$ cat config.mk
export PLATFORM = asap7
export DESIGN_NAME = ysyx_23060072_bus_arbiter
export DESIGN_NICKNAME = d
export VERILOG_FILES = /design/src/rtl/ysyx_23060072_bus_arbiter.sv
export SDC_FILE = /design/constraint.sdc
export NUM_CORES = 1
export LEC_CHECK = 0
export ABC_AREA = 1
export BUFFER_PORTS_ARGS = -buffer_cell BUFx2_ASAP7_75t_R
export CAP_MARGIN = 20
export CORE_ASPECT_RATIO = 2
export CORE_MARGIN = 0.5
export CORE_UTILIZATION = 50
export CORNER = TC
export DETAILED_ROUTE_END_ITERATION = 7
export GPL_TIMING_DRIVEN = 0
export PLACE_DENSITY = 0.86
export SETUP_SLACK_MARGIN = 5.0
export SLEW_MARGIN = 5
export SYNTH_ARGS = -nofsm -noshare
export SYNTH_HDL_FRONTEND = slang
export SYNTH_SLANG_ARGS = --single-unit
$ cat constraint.sdc
# times in ps, capacitances in fF
create_clock -name clk -period 320 [get_ports clk]
set_clock_uncertainty 5 [all_clocks]
set_input_delay 80 -clock clk [delete_from_list [all_inputs] [get_ports clk]]
set_output_delay 80 -clock clk [all_outputs]
set_load 5 [all_outputs]
$ cat src/rtl/ysyx_23060072_bus_arbiter.sv
// ---------------------------------------------------------------------------
// ysyx_23060072_bus_arbiter
//
// Shares the core's single memory port between instruction fetch (IFU) and
// the load/store stage (LSU). One request is in flight at a time: it is
// accepted in IDLE, presented downstream in REQ, and its single response is
// routed back to the owning master in WAIT.
// LSU has fixed priority. A starvation counter forces an IFU win after
// STARVE_LIMIT consecutive LSU grants made while the IFU was waiting. A
// controller flush discards the pending fetch without aborting the memory
// transaction.
//
// Ports
//   clk, rst_n                      clock, synchronous active-low reset
//   ifu_req_valid_i/ready_o/addr_i  fetch request handshake
//   ifu_flush_i                     drop any outstanding or same-cycle fetch
//   ifu_resp_valid_o/rdata_o/err_o  fetch response (one-cycle pulse)
//   lsu_req_*                       LSU request (addr, wen, wdata, wmask)
//   lsu_resp_valid_o/rdata_o/err_o  LSU response (one-cycle pulse)
//   mem_req_*                       downstream request, held stable in REQ
//   mem_resp_valid_i/rdata_i/err_i  downstream response, no back-pressure
// ---------------------------------------------------------------------------
module ysyx_23060072_bus_arbiter #(
    parameter int STARVE_LIMIT = 4
) (
    input  logic        clk,
    input  logic        rst_n,

    input  logic        ifu_req_valid_i,
    output logic        ifu_req_ready_o,
    input  logic [31:0] ifu_addr_i,
    input  logic        ifu_flush_i,
    output logic        ifu_resp_valid_o,
    output logic [31:0] ifu_rdata_o,
    output logic        ifu_resp_err_o,

    input  logic        lsu_req_valid_i,
    output logic        lsu_req_ready_o,
    input  logic [31:0] lsu_addr_i,
    input  logic        lsu_wen_i,
    input  logic [31:0] lsu_wdata_i,
    input  logic [3:0]  lsu_wmask_i,
    output logic        lsu_resp_valid_o,
    output logic [31:0] lsu_rdata_o,
    output logic        lsu_resp_err_o,

    output logic        mem_req_valid_o,
    input  logic        mem_req_ready_i,
    output logic [31:0] mem_addr_o,
    output logic        mem_wen_o,
    output logic [31:0] mem_wdata_o,
    output logic [3:0]  mem_wmask_o,
    input  logic        mem_resp_valid_i,
    input  logic [31:0] mem_rdata_i,
    input  logic        mem_resp_err_i
);

    localparam logic [2:0] LIMIT = 3'(STARVE_LIMIT);

    typedef enum logic [1:0] {
        ST_IDLE = 2'd0,
        ST_REQ  = 2'd1,
        ST_WAIT = 2'd2
    } state_t;

    state_t      state_reg;
    state_t      state_next;

    logic        owner_reg;          // 0 = IFU, 1 = LSU
    logic        drop_reg;
    logic [2:0]  starve_cnt_reg;
    logic [31:0] addr_reg;
    logic        wen_reg;
    logic [31:0] wdata_reg;
    logic [3:0]  wmask_reg;

    logic        lsu_win;
    logic        ifu_win;
    logic        lsu_grant;
    logic        ifu_grant;
    logic        req_active;
    logic        resp_fire;
    logic        flush_hit;
    logic        resp_drop;

    // Per-master response channels: index 0 = IFU, 1 = LSU.
    logic [1:0]  chan_pulse;
    logic        resp_valid_reg [2];
    logic [31:0] rdata_reg      [2];
    logic        err_reg        [2];

    // The IFU is forced to win only while it is actually waiting; a flush
    // blocks an IFU grant in the same cycle even when it holds priority.
    assign lsu_win = lsu_req_valid_i &&
                     !((starve_cnt_reg == LIMIT) && ifu_req_valid_i);
    assign ifu_win = !lsu_win && ifu_req_valid_i && !ifu_flush_i;

    assign resp_fire = (state_reg == ST_WAIT) && mem_resp_valid_i;
    // A flush aimed at our fetch counts even in the response cycle itself.
    assign flush_hit = ifu_flush_i && !owner_reg && (state_reg != ST_IDLE);
    assign resp_drop = drop_reg || flush_hit;

    // ---------------- FSM: state register ----------------
    always_ff @(posedge clk) begin
        if (!rst_n) begin
            state_reg <= ST_IDLE;
        end else begin
            state_reg <= state_next;
        end
    end

    // ---------------- FSM: next state ----------------
    always_comb begin
        state_next = state_reg;
        case (state_reg)
            ST_IDLE: if (lsu_grant || ifu_grant) state_next = ST_REQ;
            ST_REQ:  if (mem_req_ready_i)        state_next = ST_WAIT;
            ST_WAIT: if (mem_resp_valid_i)       state_next = ST_IDLE;
            default:                             state_next = ST_IDLE;
        endcase
    end

    // ---------------- FSM: outputs ----------------
    always_comb begin
        lsu_grant  = 1'b0;
        ifu_grant  = 1'b0;
        req_active = 1'b0;
        case (state_reg)
            ST_IDLE: begin
                lsu_grant = lsu_win;
                ifu_grant = ifu_win;
            end
            ST_REQ:  req_active = 1'b1;
            default: ;
        endcase
    end

    // ---------------- Request payload, owner, starvation, drop ----------------
    always_ff @(posedge clk) begin
        if (!rst_n) begin
            owner_reg      <= 1'b0;
            drop_reg       <= 1'b0;
            starve_cnt_reg <= 3'd0;
            addr_reg       <= 32'd0;
            wen_reg        <= 1'b0;
            wdata_reg      <= 32'd0;
            wmask_reg      <= 4'd0;
        end else begin
            if (lsu_grant) begin
                owner_reg <= 1'b1;
                addr_reg  <= lsu_addr_i;
                wen_reg   <= lsu_wen_i;
                wdata_reg <= lsu_wdata_i;
                wmask_reg <= lsu_wmask_i;
                if (!ifu_req_valid_i) begin
                    starve_cnt_reg <= 3'd0;
                end else if (starve_cnt_reg != LIMIT) begin
                    starve_cnt_reg <= starve_cnt_reg + 3'd1;
                end
            end else if (ifu_grant) begin
                // Fetches are always reads: never leak LSU write payload.
                owner_reg      <= 1'b0;
                addr_reg       <= ifu_addr_i;
                wen_reg        <= 1'b0;
                wdata_reg      <= 32'd0;
                wmask_reg      <= 4'd0;
                starve_cnt_reg <= 3'd0;
            end

            if (state_next == ST_IDLE) begin
                drop_reg <= 1'b0;
            end else if (flush_hit) begin
                drop_reg <= 1'b1;
            end
        end
    end

    // ---------------- Response routing ----------------
    // Data and error only update when a pulse is delivered, so they hold
    // their last value between pulses (a dropped fetch leaves them alone).
    assign chan_pulse[0] = resp_fire && !owner_reg && !resp_drop;
    assign chan_pulse[1] = resp_fire &&  owner_reg;

    genvar gi;
    generate
        for (gi = 0; gi < 2; gi = gi + 1) begin : g_resp
            always_ff @(posedge clk) begin
                if (!rst_n) begin
                    resp_valid_reg[gi] <= 1'b0;
                    rdata_reg[gi]      <= 32'd0;
                    err_reg[gi]        <= 1'b0;
                end else begin
                    resp_valid_reg[gi] <= chan_pulse[gi];
                    if (chan_pulse[gi]) begin
                        rdata_reg[gi] <= mem_rdata_i;
                        err_reg[gi]   <= mem_resp_err_i;
                    end
                end
            end
        end
    endgenerate

    assign ifu_req_ready_o  = ifu_grant;
    assign lsu_req_ready_o  = lsu_grant;

    assign ifu_resp_valid_o = resp_valid_reg[0];
    assign ifu_rdata_o      = rdata_reg[0];
    assign ifu_resp_err_o   = err_reg[0];
    assign lsu_resp_valid_o = resp_valid_reg[1];
    assign lsu_rdata_o      = rdata_reg[1];
    assign lsu_resp_err_o   = err_reg[1];

    assign mem_req_valid_o  = req_active;
    assign mem_addr_o       = addr_reg;
    assign mem_wen_o        = wen_reg;
    assign mem_wdata_o      = wdata_reg;
    assign mem_wmask_o      = wmask_reg;

endmodule

==> results of run 1 <==
final cells by class:
| type | instances | area, µm² | area share (%) |
|---|---|---|---|
| multi-input cells | 477 | 51.0 | 37.3 |
| flip-flops and latches | 144 | 42.0 | 30.7 |
| repair buffers | 295 | 21.8 | 15.9 |
| inverters | 185 | 8.15 | 5.95 |
| clock buffers | 23 | 4.56 | 3.33 |
| well taps | 150 | 4.37 | 3.19 |
| plain buffers | 50 | 3.95 | 2.89 |
| clock inverters | 9 | 1.02 | 0.745 |
logic make-up after synthesis:
kind of cell | count (synthesis)
simple gates | 295
buf+inv | 237
compound gates | 181
flops | 144
xor+xnor | 1
metrics by stage:
stage	total power (µW)	setup slack, ps	cells	hold WS [ps]
6_report	1400	-15.6	1333	12.2
5_1_grt	1430	-27.1	1333	5.38
4_1_cts	1400	-32.6	1328	8.59
3_5_place_dp	881	-45.9	1287	46.8
3_3_place_gp	879	-45.1	1287	46.4
2_1_floorplan	799	23.5	858	45.3
layout by cell type (no fill, tap or decap), drive strengths merged:
cell type  netlist  final
BUF             52    368
INV            185    193
NAND2          150    150
DFFHQN         144    144
AOI21          106    106
NOR2            74     74
OAI21           38     38
AO21            34     34
NOR3            33     33
NAND3           32     32
AND2             4      4
OA21             2      2
OR3              1      1
AND3             1      1
AO22             1      1
XOR2             1      1
CKINVDC          0      1
final timing paths:
kind	start	slack, ps	cells past startpoint	to
max	starve_cnt_reg[1]	-16	5	ifu_req_ready_o
min	mem_rdata_i[26]	12	2	rdata_reg[1][26]
max reg2reg	starve_cnt_reg[1]	22	8	mem_wdata_o[10]
min reg2reg	rdata_reg[0][11]	46	1	rdata_reg[0][11]
what timing repair did:
| action | in CTS | in global routing |
|---|---|---|
| setup buffers | 10 | 6 |
| gates resized for setup | 16 | 3 |
| endpoints found under the setup margin | 2 | 2 |
| cloned | 0 | 0 |
| pin swaps | 4 | 5 |
synth_stat cells (all sizes together):
cell type	number	area, µm²
BUF	52	3.94
AO21	34	2.97
AND2	4	0.350
INV	185	8.11
OAI21	38	4.43
DFFHQN	144	42.0
AND3	1	0.0875
XOR2	1	0.160
NOR3	33	5.29
NAND2	150	13.1
OA21	2	0.204
AOI21	106	12.4
NOR2	74	6.47
OR3	1	0.0875
NAND3	32	5.13
AO22	1	0.131
routing by layer:
metal	track usage [%]	up-vias
M1	-	3221
M2	18.6	3907
M3	27.9	394
M4	4.19	169
M5	4.95	0
M6	0	0
M7	0	-
where the power goes:
group	total (µW)	switching [µW]	internal, µW
clock	530	221	309
sequential	576	8.40	568
combinational	296	195	101
critical path, stage by stage (launching register included):
cell	delay, ps
DFFHQNx1	60
BUFx3	27
AND2x4	18
AOI21x1	16
NOR2x1	17
BUFx3	27
==> summary.md, run 1 <==
| Metric | Value |
|---|---|
| Sink Count | `144` |
| DRT Pass-1 Iters | `3` |
| M3 routed WL | `1.28 mm` |
| Die ar. | `241 µm²` |
| CTS Buffer Depth | `2` |
| Period Utilization, post-route | `105%` |
| Worst vdd ir | `5550 µV` |
| Simple-gate share of the synthesized area | `29.1%` |
| Xor/xnor share of the synthesized area | `0.153%` |
| PD cells | `10200 nW/µm²` |
| Hold-fix buffers at CTS | `0` |
| Net Count, Synth | `999` |
| Skew-Pair Late Insertion Delay | `85 ps` |
| Largest family of logic cells by synthesized area | `simple AND/OR/NAND/NOR gates` |
| # IOs | `281` |
| Pleak | `0.122 µW` |
| Placed cell area | `130 µm²` |
| Compound-gate portion of the synthesized area | `19.2%` |
| Maximum number of pins on one net before global-route repair | `17` |
| Max-cap check violation count | `0` |
| Area Growth Syn to Fin | `30.6%` |
| Antenna viol nets, final | `0` |
| Ys Warns | `1` |
| Root Buffer | `BUFx4` |
| DR vias | `7691` |
| CP Class | `reg -> out` |
| Port bufs | `279` |
| Number of global-route vias before repair | `7892` |
| Worst-path clk slew | `15 ps` |
| Slew @ Worst Pin | `75.6 ps` |
| Final instance area | `137 µm²` |
| Initial DRC count | `63` |
| CTS Buf Count | `17` |
| WL per Instance | `1.68 µm` |
| Core Box Area | `206 µm²` |
| Final setup viols | `2` |
| GRT Util Overall | `11.6%` |
| Initial Utilization | `51.0%` |
| Die Wd | `11.2 µm` |
| RSZ-0062 raised after global routing | `true` |
| Outcome | `finished with violations` |
| DIE HEIGHT | `21.5 µm` |
| Layout cell share with drive strength beyond 1 | `32.9%` |
| Max-slew violations | `0` |
| H-tree level count | `4` |
| CTS tree | `done` |
| Vias per cell | `5.77` |
| Worst hold path type | `in -> reg` |
| Gate Count Post-Synth | `858` |
| Top sig layer | `M5` |
| First-pass GRT wire length | `3.55 mm` |
| Slew HR | `76.4%` |
| Violated checks | `setup timing` |
| GRT Residual Overflow | `0` |
| Diodes inserted | `0` |
| PnR worst setup slack | `-15.6 ps` |
| M2 WL | `650 µm` |
| Post-synthesis average cell area | `0.122 µm²` |
| Crit start category | `flip-flop` |
| Fraction of the mapped netlist area in adder cells | `0%` |
| Final TNS setup | `-24.7 ps` |
| Post-DP HPWL | `1.85 mm` |
| Arrival time worst endpoint | `251 ps` |
| Synth unique cells | `19` |
| Sequential share of the synthesized area | `40.1%` |
| Final Wtd Congestion | `0.540` |
| Worst setup EP type | `primary output` |
| # fillers | `1068` |
| Total Routed Length | `2.24 mm` |
| Final nets | `1311` |
| Register bit total from synthesis | `144` |
| Residual DRC | `0` |
| CP required | `235 ps` |
| Max FO, Critical Path | `3` |
| Rows | `75` |
| Routed length on M4 | `172 µm` |
| Max Freq | `2980 MHz` |
| Min Tclk post-route | `336 ps` |
| Largest register FFs | `64` |
| Synthesized cell area | `105 µm²` |
| Final hold vios | `0` |
| Final core area utilization | `66.6%` |
Power figures use the tool's default switching activity.
==> inputs of run 2 (changes only) <==
Settings changed: CORE_ASPECT_RATIO 2 to 1.1.
==> run 2 against run 1 <==
The run still ends with setup timing unresolved; core utilization fell by 0.85 points; worst setup slack better by 3.0 ps; via count is 0.55% higher; non-clock buffer count increased by 2; sequential power barely moved; total power is 3.5% higher; critical path type unchanged; largest cell class unchanged.
==> summary.md, run 2 (synthesized netlist as in run 1, its figures left out) <==
| Metric | Value |
|---|---|
| Number of global-route vias before repair | `7723` |
| Arrival time worst endpoint | `248 ps` |
| PnR worst setup slack | `-12.5 ps` |
| Antenna viol nets, final | `0` |
| Period Utilization, post-route | `104%` |
| Slew @ Worst Pin | `77.1 ps` |
| Maximum number of pins on one net before global-route repair | `17` |
| Initial DRC count | `158` |
| Multi-input gate area | `51.0 µm²` |
| Sink Count | `144` |
| Final hold vios | `0` |
| Min Tclk post-route | `333 ps` |
| Diodes inserted | `0` |
| Max-slew violations | `0` |
| Final instance area | `136 µm²` |
| Placed cell area | `128 µm²` |
| CTS Buf Count | `17` |
| Die Wd | `14.8 µm` |
| Rows | `56` |
| GRT Residual Overflow | `0` |
| M2 WL | `761 µm` |
| DRT Pass-1 Iters | `4` |
| Crit start category | `flip-flop` |
| Root Buffer | `BUFx4` |
| Hold-fix buffers at CTS | `0` |
| # fillers | `1073` |
| H-tree level count | `4` |
| Worst hold path type | `in -> reg` |
| RSZ-0062 raised after global routing | `true` |
| CP Class | `reg -> out` |
| Die ar. | `240 µm²` |
| Worst-path clk slew | `15 ps` |
| Residual DRC | `0` |
| Pleak | `0.124 µW` |
| Worst vdd ir | `4080 µV` |
| Post-DP HPWL | `1.66 mm` |
| Final nets | `1313` |
| Final Wtd Congestion | `0.557` |
| Routed length on M4 | `288 µm` |
| Violated checks | `setup timing` |
| Skew-Pair Late Insertion Delay | `85 ps` |
| Area Growth Syn to Fin | `30.1%` |
| Final TNS setup | `-15.9 ps` |
| Slew HR | `75.9%` |
| Commonest non-fill, non-tap cell in the layout | `BUFx2` |
| Max-cap check violation count | `0` |
| GRT Util Overall | `11.0%` |
| DR vias | `7733` |
| M3 routed WL | `957 µm` |
| CTS tree | `done` |
| Max FO, Critical Path | `3` |
| First-pass GRT wire length | `3.43 mm` |
| Worst setup EP type | `primary output` |
| Outcome | `finished with violations` |
| Max Freq | `3010 MHz` |
| Layout cell share with drive strength beyond 1 | `32.9%` |
| CTS Buffer Depth | `2` |
| Final setup viols | `2` |
| Total Routed Length | `2.10 mm` |
| Pre-CTS WS | `-44.4 ps` |
| Register area | `42.0 µm²` |
| CP required | `235 ps` |
| Vias per cell | `5.97` |
| Leading cell types in the layout, fill and taps excluded | `BUFx2 (323), INVx1 (182), NAND2x1 (149)` |
| # IOs | `281` |
| Initial Utilization | `50.6%` |
| DIE HEIGHT | `16.2 µm` |
| WL per Instance | `1.62 µm` |
| Power Total | `1450 µW` |
| PD cells | `10600 nW/µm²` |
| Largest register FFs | `64` |
| Core Box Area | `207 µm²` |
| Port bufs | `279` |
-- run 2: report_power, final --
| part | switching [µW] | leakage, µW | total [µW] | internal [µW] |
|---|---|---|---|---|
| logic | 193 | 0.0828 | 294 | 101 |
| registers | 8.42 | 0.0319 | 577 | 568 |
| clock network | 210 | 0.00882 | 580 | 371 |
| total | 411 | 0.124 | 1450 | 1040 |
-- run 2: critical path, cell delays in order, from the launching register on --
cell,delay (ps)
DFFHQNx1,56
AND2x4,29
BUFx12f,19
NAND2x2,12
NOR2x1,17
BUFx3,28
-- run 2: routing by layer --
layer,global-route usage [%],share of wire [%],up-vias
M1,-,-,3223
M4,4.81,14,143
M3,21.2,46,512
M6,0,0,0
M5,3.68,4.4,0
M2,24.3,36,3855
M7,0,0,-
-- run 2: cell type report --
class	count	area share [%]
clock inverter	4	0.246
inverter	185	5.99
buffer	50	2.90
sequential	144	30.8
multi-input combinational	477	37.4
tap	112	2.40
timing repair buffer	297	16.1
clock buffer	26	4.11
-- run 2: path summary, 6_finish.rpt --
check,endpoint,cells after the start,startpoint,slack (ps)
worst max-delay path,ifu_req_ready_o,5,state_reg[1],-13
worst min-delay path,rdata_reg[1][25],2,mem_rdata_i[25],11
worst max register to register,mem_wdata_o[13],8,starve_cnt_reg[0],32
worst min register to register,rdata_reg[0][6],1,rdata_reg[0][6],46
-- run 2: stage by stage --
stage               hold WS [ps]  std cells  utilization (%)
global route                7.19       1295             65.7
detailed placement          46.8       1249             61.9
CTS                         11.5       1295             65.8
global placement            46.5       1249             61.9
finish                      10.9       1295             65.7
floorplan                   45.3        858                -
-- run 2: repair_timing --
item / 4_1_cts / 5_1_grt
endpoints found under the setup margin: 2 / 2
pin swaps: 5 / 1
setup buffers: 17 / 1
gates resized for setup: 20 / 0
==> inputs of run 3 (changes only) <==
Settings changed: SKIP_LAST_GASP set to 1.
Clock period 320 ps to 370 ps, I/O delays scaled along.
==> run 3 against run 2 <==
The flow now finishes without violations; critical path type unchanged; combinational power down 13%; register-to-register slack better by 47 ps; sequential share of layout area down 0.079 points; clock power down 13%; largest power group unchanged.
==> summary.md, run 3 (synthesized netlist as in run 1, its figures left out) <==
| Metric | Value |
|---|---|
| Outcome | `completed` |
| DR vias | `7740` |
| CP Class | `reg -> out` |
| Layout cell share with drive strength beyond 1 | `33.1%` |
| Die ar. | `240 µm²` |
| Hold Crit Depth | `2` |
| RR Startpoint | `starve_cnt_reg[1]` |
| Slew HR | `75.7%` |
| R2r setup slk | `78 ps` |
| Worst hold path type | `in -> reg` |
| Register area | `42.0 µm²` |
| Die Wd | `14.8 µm` |
| Pleak | `0.124 µW` |
| M2 WL | `764 µm` |
| Diodes inserted | `0` |
| CTS Buffer Depth | `2` |
| Routed length on M4 | `288 µm` |
| GRT Residual Overflow | `0` |
| Residual DRC | `0` |
| Placed Cells | `1249` |
| Total Routed Length | `2.09 mm` |
| Leading cell types in the layout, fill and taps excluded | `BUFx2 (323), INVx1 (182), NAND2x1 (149)` |
| Area Growth Syn to Fin | `30.4%` |
| # IOs | `281` |
| Root Buffer | `BUFx4` |
| Commonest non-fill, non-tap cell in the layout | `BUFx2` |
| Fin cells | `1299` |
| Reg2Reg Depth | `8` |
| Final hold slack | `22.8 ps` |
| Final hold vios | `0` |
| H-tree level count | `4` |
| Arrival time worst endpoint | `258 ps` |
| Final nets | `1317` |
| Largest register FFs | `64` |
| RSZ-0062 raised after global routing | `true` |
| Initial DRC count | `157` |
| Post-DP HPWL | `1.66 mm` |
| Hold-fix buffers at CTS | `0` |
| Hold Path End | `rdata_reg[1][25]` |
| CP required | `273 ps` |
| Min Tclk post-route | `355 ps` |
| Worst setup EP type | `primary output` |
| Power Total | `1260 µW` |
| Final setup viols | `0` |
| Slew @ Worst Pin | `77.7 ps` |
| M3 routed WL | `947 µm` |
| CTS Buf Count | `17` |
| Core Box Area | `207 µm²` |
| Skew-Pair Late Insertion Delay | `86 ps` |
| Multi-input gate area | `51.0 µm²` |
| WL per Instance | `1.61 µm` |
| Max-cap check violation count | `0` |
| DRT Pass-1 Iters | `4` |
| Maximum number of pins on one net before global-route repair | `17` |
| Worst hold path startpoint | `mem_rdata_i[25]` |
| Reg2reg end | `mem_wdata_o[13]` |
| Worst-path clk slew | `16 ps` |
| Antenna viol nets, final | `0` |
| Max-slew violations | `0` |
| CTS tree | `done` |
| Sink Count | `144` |
| Vias per cell | `5.96` |
| Number of global-route vias before repair | `7658` |
| Final Wtd Congestion | `0.557` |
| Crit start category | `flip-flop` |
| DIE HEIGHT | `16.2 µm` |
| First-pass GRT wire length | `3.41 mm` |
| Worst vdd ir | `3560 µV` |
| # fillers | `1076` |
| Max Freq | `2820 MHz` |
| Period Utilization, post-route | `96.0%` |
| PD cells | `9200 nW/µm²` |
| Initial Utilization | `50.6%` |
| GRT Util Overall | `10.9%` |
| Port bufs | `279` |
| Max FO, Critical Path | `7` |
| Rows | `56` |
## run 3: metal layers
metal / global-route usage (%) / up-vias / share of wire (%)
M1: - / 3231 / -
M2: 24.2 / 3858 / 36
M3: 21.0 / 510 / 45
M4: 4.81 / 141 / 14
M5: 3.68 / 0 / 4.4
M6: 0 / 0 / 0
M7: 0 / - / 0
## run 3: layout make-up
class | count | share of cell area [%]
multi-input cells | 477 | 37.3
clock inverters | 4 | 0.245
repair buffers | 300 | 16.3
plain buffers | 51 | 3.00
clock buffers | 26 | 4.10
well taps | 112 | 2.39
flip-flops and latches | 144 | 30.7
inverters | 185 | 5.97
## run 3: metrics by stage
step                      TNS, ps  utilization, %  area, µm²  setup slack, ps
after floorplan                 0               -        105             49.3
after global placement      -18.7            61.9        128            -18.7
after detailed placement    -19.4            61.9        128            -19.4
after CTS                       0            65.4        136             6.78
after global routing            0            65.9        137             3.63
final                           0            65.9        137             14.9
## run 3: where the power goes
group	switching, µW	internal, µW	leakage, µW
Clock	181	321	0.00882
Combinational	167	89.8	0.0831
Sequential	7.30	491	0.0319
Total	355	902	0.124
## run 3: worst max path at each step
stage | startpoint | endpoint | slack (ps)
after floorplan | ifu_req_valid_i | lsu_req_ready_o | 49
after global placement | ifu_req_valid_i | lsu_req_ready_o | -19
after detailed placement | ifu_req_valid_i | lsu_req_ready_o | -19
after CTS | state_reg[1] | ifu_req_ready_o | 7
after global routing | starve_cnt_reg[2] | lsu_req_ready_o | 4
final | starve_cnt_reg[2] | lsu_req_ready_o | 15
## run 3: critical path, cell delays in order, from the launching register on
cell and delay (ps):
DFFHQNx1 57, INVx2 14, NAND2x1 10, OAI21x1 15
BUFx6f 21, NOR2x2 12, BUFx6f 23, BUFx6f 21
## run 3: timing repair
action                                 4_1_cts  5_1_grt
cloned                                       0        0
setup endpoints to repair                    2        2
pin swaps                                    3        1
setup buffers                               10       11
gates resized for setup                     17        2
endpoints found under the hold margin        0        0
